**src/rtl/pipeline_commit_monitor_if.sv**
```systemverilog
// Bundle of decode-side pipeline inputs and commit-status outputs for the
// pipeline commit monitor; the monitor sits on the slave side.
interface pipeline_commit_monitor_if;
  logic        id_valid;
  logic        id_illegal;
  logic        id_ebreak;
  logic        ex_alu_error;
  logic        stall;
  logic        flush;
  logic        cpu_stop;
  logic [1:0]  cpu_error;
  logic [31:0] retired;

  modport master (
    output id_valid, id_illegal, id_ebreak, ex_alu_error, stall, flush,
    input  cpu_stop, cpu_error, retired
  );

  modport slave (
    input  id_valid, id_illegal, id_ebreak, ex_alu_error, stall, flush,
    output cpu_stop, cpu_error, retired
  );
endinterface

```
**src/rtl/pipeline_commit_monitor.sv**
```systemverilog
// Shadows the EX/MEM/WB stages with per-instruction tags and decides at WB
// whether each instruction retires, halts the CPU (EBREAK) or faults it.
module pipeline_commit_monitor (
  input  logic                      clk,
  input  logic                      reset,
  pipeline_commit_monitor_if.slave  bus
);

  typedef enum logic [1:0] {RUN, STOPPED, FAULTED} state_e;

  typedef struct packed {
    logic valid;
    logic ebreak;
    logic dec_err;
    logic alu_err;
  } tag_t;

  localparam tag_t BUBBLE = '0;

  state_e      state_q, state_d;
  tag_t        ex_q, ex_d;
  tag_t        mem_q, mem_d;
  tag_t        wb_q, wb_d;
  logic        cpu_stop_q, cpu_stop_d;
  logic [1:0]  cpu_error_q, cpu_error_d;
  logic [31:0] retired_q, retired_d;

  always_comb begin
    // NOTE: every signal gets a hold default before any branch, so no path
    // leaves it unassigned and no latch is inferred.
    state_d     = state_q;
    ex_d        = ex_q;
    mem_d       = mem_q;
    wb_d        = wb_q;
    cpu_stop_d  = cpu_stop_q;
    cpu_error_d = cpu_error_q;
    retired_d   = retired_q;

    if (state_q == RUN) begin
      // A flush or stall kills the ID slot; flush+stall collapses to one bubble.
      if (bus.stall || bus.flush || !bus.id_valid) begin
        ex_d = BUBBLE;
      end else begin
        ex_d = '{valid: 1'b1, ebreak: bus.id_ebreak, dec_err: bus.id_illegal, alu_err: 1'b0};
      end

      mem_d         = ex_q;
      mem_d.alu_err = bus.ex_alu_error & ex_q.valid & ~ex_q.dec_err;
      wb_d          = mem_q;

      // Commit decision; an error outranks EBREAK on the same instruction.
      if (wb_q.valid) begin
        if (wb_q.dec_err || wb_q.alu_err) begin
          state_d     = FAULTED;
          cpu_error_d = {wb_q.dec_err, wb_q.alu_err};
        end else if (wb_q.ebreak) begin
          state_d    = STOPPED;
          cpu_stop_d = 1'b1;
        end else begin
          retired_d = retired_q + 32'd1;
        end
      end
    end
  end

  always_ff @(posedge clk or posedge reset) begin
    if (reset) begin
      state_q     <= RUN;
      ex_q        <= BUBBLE;
      mem_q       <= BUBBLE;
      wb_q        <= BUBBLE;
      cpu_stop_q  <= 1'b0;
      cpu_error_q <= 2'b00;
      retired_q   <= 32'd0;
    end else begin
      // NOTE: non-blocking updates so every flop samples pre-edge values.
      state_q     <= state_d;
      ex_q        <= ex_d;
      mem_q       <= mem_d;
      wb_q        <= wb_d;
      cpu_stop_q  <= cpu_stop_d;
      cpu_error_q <= cpu_error_d;
      retired_q   <= retired_d;
    end
  end

  assign bus.cpu_stop  = cpu_stop_q;
  assign bus.cpu_error = cpu_error_q;
  assign bus.retired   = retired_q;

endmodule

```
**src/flat_wrapper.sv**
```systemverilog
// flat-port wrapper written by rule: the top's interface ports become plain ports
module pipeline_commit_monitor_flat 
  (clk, reset, bus_id_valid, bus_id_illegal, bus_id_ebreak, bus_ex_alu_error, bus_stall, bus_flush, bus_cpu_stop, bus_cpu_error, bus_retired);
  pipeline_commit_monitor_if bus_i ();
  input  logic clk;
  input  logic reset;
  input wire logic [$bits(bus_i.id_valid)-1:0] bus_id_valid;
  input wire logic [$bits(bus_i.id_illegal)-1:0] bus_id_illegal;
  input wire logic [$bits(bus_i.id_ebreak)-1:0] bus_id_ebreak;
  input wire logic [$bits(bus_i.ex_alu_error)-1:0] bus_ex_alu_error;
  input wire logic [$bits(bus_i.stall)-1:0] bus_stall;
  input wire logic [$bits(bus_i.flush)-1:0] bus_flush;
  output wire logic [$bits(bus_i.cpu_stop)-1:0] bus_cpu_stop;
  output wire logic [$bits(bus_i.cpu_error)-1:0] bus_cpu_error;
  output wire logic [$bits(bus_i.retired)-1:0] bus_retired;
  assign bus_i.id_valid = bus_id_valid;
  assign bus_i.id_illegal = bus_id_illegal;
  assign bus_i.id_ebreak = bus_id_ebreak;
  assign bus_i.ex_alu_error = bus_ex_alu_error;
  assign bus_i.stall = bus_stall;
  assign bus_i.flush = bus_flush;
  assign bus_cpu_stop = bus_i.cpu_stop;
  assign bus_cpu_error = bus_i.cpu_error;
  assign bus_retired = bus_i.retired;
  pipeline_commit_monitor u_core (.clk(clk), .reset(reset), .bus(bus_i));
endmodule
```
**config.mk**
```make
export PLATFORM = asap7
export DESIGN_NAME = pipeline_commit_monitor_flat
export DESIGN_NICKNAME = d
export VERILOG_FILES = /design/src/rtl/pipeline_commit_monitor_if.sv /design/src/rtl/pipeline_commit_monitor.sv /design/src/flat_wrapper.sv
export SDC_FILE = /design/constraint.sdc
export NUM_CORES = 1
export LEC_CHECK = 0
export ABC_CLOCK_PERIOD_IN_PS = 520
export BUFFER_PORTS_ARGS = -buffer_cell BUFx2_ASAP7_75t_R
export CORE_MARGIN = 3
export CORE_UTILIZATION = 40
export CORNER = TC
export CTS_CLUSTER_SIZE = 16
export DETAILED_ROUTE_END_ITERATION = 16
export GPL_ROUTABILITY_DRIVEN = 0
export HOLD_SLACK_MARGIN = 12.0
export MAX_ROUTING_LAYER = M5
export REMOVE_ABC_BUFFERS = 1
export SYNTH_ARGS = -nofsm -noshare
export SYNTH_HDL_FRONTEND = slang
export SYNTH_SLANG_ARGS = --single-unit
```
**constraint.sdc**
```tcl
# times in ps, capacitances in fF
create_clock -name clk -period 520 [get_ports clk]
set_clock_uncertainty 15 [all_clocks]
set_input_delay 26 -clock clk [delete_from_list [all_inputs] [get_ports clk]]
set_output_delay 26 -clock clk [all_outputs]
set_load 5 [all_outputs]
```
# Word level (Yosys, flattened, before mapping)
# Index checks and enable logic that the tools add are counted.
# Widths: inputs -> output; s select.
dict set report word_totals {
  regBits 48
  latchBits 0
  ramBits 0
  rom_bits 0
  inputBits 8
  output_inout_bits 35
  elab_cells 34
  n_memories 0
}
dict set report classes {
  n_addsub 1
  mul 0
  div_mod_pow 0
  magnitude_cmp 0
  n_eq_ne 0
  shift 0
  muxes 3
  bitwise_logic 5
  reduce_logical 10
}
# op n
set ops {}
lappend ops {{$add 32x1->32 const B} 1}
lappend ops {{$reduce_and 4->1} 2}
lappend ops {{$reduce_and 3->1} 2}
lappend ops {{$mux 2} 2}
lappend ops {{$mux 4} 1}
lappend ops {{$logic_or 1x1->1} 3}
lappend ops {{$not 1->1} 3}
lappend ops {{$and 1x1->1} 2}
lappend ops {{$logic_not 2->1} 1}
lappend ops {{$reduce_bool 2->1} 1}
lappend ops {{$logic_not 1->1} 1}

# Depth between registers and ports, before layout
dict set report logic_depth {
  ltp_word 3
  mapped_depth 7
  mapped_depth_nobuf 5
}

# Worst setup path before layout
# OpenSTA, ideal clock, no wires.
dict set report synth_timing {
  path_kind {register to register}
  from {register u_core.retired_q[12], in the netlist u_core.bus.retired[12]}
  to {register u_core.retired_q[30], in the netlist u_core.bus.retired[30]}
  setup_time_ps 28.0
  arrival_time_ps 290.0
  t_required_ps 477.0
  setup_slack_ps 187.0
  stages_incl_launch_ff 6
  path_buffers 0
  period_less_slack_ps 333.0
  path_cell_list {DFFASRHQNx1 OR5x1 OR4x1 OR5x1 OR5x1 XNOR2x1}
}
dict set report synth_via {
  elab_chain_len 1
}
# item line
set synth_lines {}
lappend synth_lines {{from (decl)} pipeline_commit_monitor.sv:26} ;# logic [31:0] retired_q, retired_d;
lappend synth_lines {{from (signal assigned)} pipeline_commit_monitor.sv:83} ;# retired_q <= retired_d;
lappend synth_lines {{$add 32x1->32} pipeline_commit_monitor.sv:60} ;# retired_d = retired_q + 32'd1;
# No other way between the ends.
# A chain may end at the register's enable or synchronous reset.

# Worst setup path after layout
dict set report layout_timing {
  from {register u_core.state_q[0]}
  to {register u_core.retired_q[31], in the netlist u_core.bus.retired[31]}
}
dict set report layout_via {
  elab_chain_len 2
}
# item line
set layout_lines {}
lappend layout_lines {{from (decl)} pipeline_commit_monitor.sv:20} ;# state_e state_q, state_d;
lappend layout_lines {{from (signal assigned)} pipeline_commit_monitor.sv:77} ;# state_q <= state_d;
lappend layout_lines {{$logic_not 2->1} pipeline_commit_monitor.sv:39} ;# if (state_q == RUN) begin
lappend layout_lines {{$reduce_and 4->1 (no source line)} n/a}
# No other way between the ends.

==> metrics.yaml <==
status:
  outcome: "completed"
setup_path:
  critPathCaptureType: "register"
  criticalPathCategory: "reg -> reg"
  crit_path_start_kind: "register"
  crit_required_ps: 548
  worstPathArrival_ps: 414
  worstPathMaxFanout: 14
placement:
  portBuffers: 42
  place.detailed.hpwl_um: 540
  dpl.cell_count: 366
  placement.setup.worst_slack_ps: 144
logic_synthesis:
  synth-xor-area-share_pct: 13.7
  synth.lib_cells_used.distinct: 23
  sequential_share_of_the_synthesized_area_pct: 53.3
  synth_seq_cells: 48
  ys.warnings.count: 1
  combinational_family_with_the_most_area_after_synthesis: "simple AND/OR/NAND/NOR gates"
  synth_area_um2: 34.1
  post_synthesis_area_per_instance_um2: 0.158
  synth_compound_gate_area_share_pct: 5.13
  synth-simple-area-share_pct: 20.6
  postSynthCellCount: 216
  synthAdderAreaFrac_pct: 0
route:
  routed_wirelength_um: 694
  vias_per_cell: 5.83
  detailedRoute.firstPassIterationCount: 4
  ant_nets: 0
  detail_route.drc_violations: 0
  wire_per_inst_um: 1.78
  initialDrtViolationCount: 46
  dr_total_vias: 2268
pwr:
  power.density_cell_area_nw_per_um2: 5480
  leakage_power_total_nw: 30.0
  vdd_ir_drop_max_v: 0.00177
global_route:
  grt_util_m3_pct: 7.00
  globalRouteTotalUtil_pct: 4.82
  grt_max_degree: 49
  first_global_vias: 2109
  grt_overflow: 0
  grt-busiest-layer: "M2"
  m4_usage_pct: 1.99
  grt_first_pass_wirelength_um: 1110
  globalRoutem2Util_pct: 8.17
worst_hold_path:
  min-delay-path-class: "in -> async"
sta:
  period_share_pct: 74.4
  final_max_slew_viol_count: 0
  final_hold_viol_count: 0
  clock.fmax_mhz: 2580
  finalWorstSetupSlack_ps: 133
  fin_tns_setup_ps: 0
  timing_worst_slew_pin_value_ps: 223
  post-route-min-period_ps: 387
  setup_viol: 0
  rsz0062_at_grt: "no"
  slew_headroom_pct: 30.3
clocking:
  maximum_level_of_the_cts_h_tree: 2
  cts.clk_slew.worst_paths_ps: 47
  clockBufferDepth: 2
  cts.sinks: 48
  clk-insertion-delay-late_ps: 58
  clock_tree_root_driver_cell: "BUFx2"
  cts_tree: "built"
  cts_inserted_buffers: 5
layout:
  fin_util_pct: 52.0
  layout-area-overhead-vs-synth_pct: 24.6
  final-instance-count-excl-fill: 389
  drive_above_1_share_pct: 31.9
  insertedDiodeCount: 0
  num-nets-final: 330
floorplanning:
  initial_core_util_pct: 41.7
  placeable_area_um2: 81.8
  ports: 43
  vertical_extent_of_the_die_um: 15.2
  num_rows: 33
  die-width_um: 15.2
  die_area_um2: 232
run:
  max-cap-violations: 0
area by class of cell:
cell class | count | area (um2)
tie | 48 | 2.10
clock buffer | 6 | 0.539
inverter | 45 | 1.98
tap | 66 | 1.92
multi-input combinational | 117 | 13.4
timing repair buffer | 57 | 4.16
sequential | 48 | 18.2
fill | 463 | 39.3
clock inverter | 2 | 0.175
registers in the layout, summed over array words and instances (netlist names):
register and flops:
u_core.mem_q 4, u_core.ex_q 3, u_core.state_q 2, u_core.bus.cpu_error 2
u_core.bus.retired 32, u_core.bus.cpu_stop 1, u_core.wb_q 4
layout by cell type (no fill, tap or decap), types with 2 or more instances in the layout:
master / count
NAND2x1: 8
AND3x1: 4
XNOR2x1: 2
TIEHIx1: 48
BUFx2: 62
AND2x2: 3
AND4x1: 2
OR5x1: 14
AO21x1: 3
OA21x2: 4
OR4x1: 17
DFFASRHQNx1: 48
AO22x1: 2
INVx1: 44
AOI21x1: 3
OR2x2: 3
XNOR2x2: 27
OR3x1: 17
NOR2x1: 3
OAI21x1: 4
cell families after synthesis:
logic type | count (synthesis)
AOI/OAI and AO/OA | 16
xor gates and xnor gates | 29
buffers and inverters | 50
DFF | 48
other | 1
and+or+nand+nor | 72
metal layers:
metal / wire length [um] / part of all wire (%)
M4: 72 / 10
M3: 322 / 46
M7: 0 / 0
M6: 0 / 0
M5: 18 / 2.6
M2: 280 / 40
power breakdown:
part           switching (mW)  internal, mW  leakage (nW)
Clock                  0.0362        0.0184         0.784
Sequential             0.0181         0.101          7.26
Combinational          0.0323        0.0271          22.0
through the flow:
step | hold slack [ps] | total power, mW | area (um2)
2_1_floorplan | 17.7 | 0.164 | 35.7
6_report | 10.4 | 0.233 | 42.5
3_5_place_dp | 34.9 | 0.178 | 40.7
5_1_grt | 15.9 | 0.243 | 42.5
3_3_place_gp | 34.5 | 0.177 | 40.7
4_1_cts | 16.3 | 0.235 | 42.5
synthesized netlist by cell type, drive strengths merged:
| library cell | instances | share of area (%) |
|---|---|---|
| DFFASRHQN | 48 | 53 |
| INV | 45 | 5.8 |
| XNOR2 | 29 | 14 |
| OR3 | 17 | 4.4 |
| OR4 | 17 | 5.1 |
| OR5 | 14 | 4.8 |
| NAND2 | 8 | 2.1 |
| BUF | 5 | 1.4 |
| AND3 | 4 | 1.0 |
| OA21 | 4 | 1.2 |
| OAI21 | 4 | 1.4 |
| AND2 | 3 | 0.77 |
| AO21 | 3 | 0.77 |
| AOI21 | 3 | 1.0 |
| NOR2 | 3 | 0.77 |
| OR2 | 3 | 0.77 |
| AND4 | 2 | 0.60 |
| AO22 | 2 | 0.77 |
| AND5 | 1 | 0.34 |
| TIEHI | 1 | 0.13 |
critical path, cell delays in order (launching register included):
cell	delay (ps)
DFFASRHQNx1	97
INVx1	16
OR5x1	88
OR5x1	73
OR5x1	49
XNOR2x2	30
worst paths after layout:
path / from / endpoint / slack, ps / cells past startpoint
max: u_core.state_q[0] / u_core.bus.retired[31] / 133 / 5
min: reset / u_core.bus.cpu_error[0] / 10 / 3
max reg2reg: u_core.state_q[0] / u_core.bus.retired[31] / 133 / 5
min reg2reg: u_core.bus.cpu_error[1] / u_core.bus.cpu_error[1] / 39 / 1
max in group asynchronous: reset / u_core.bus.retired[11] / 429 / 3
min in group clk: bus_ex_alu_error / u_core.mem_q[0] / 22 / 5
repair_timing:
| item | CTS | global route |
|---|---|---|
| hold buffers | 15 | 0 |
| endpoints found under the setup margin | 0 | 0 |
| resized for setup | 0 | 0 |
| setup buffers | 0 | 0 |
| hold endpoints to repair | 52 | 0 |
No activity file was read; power rests on OpenSTA's default activity.
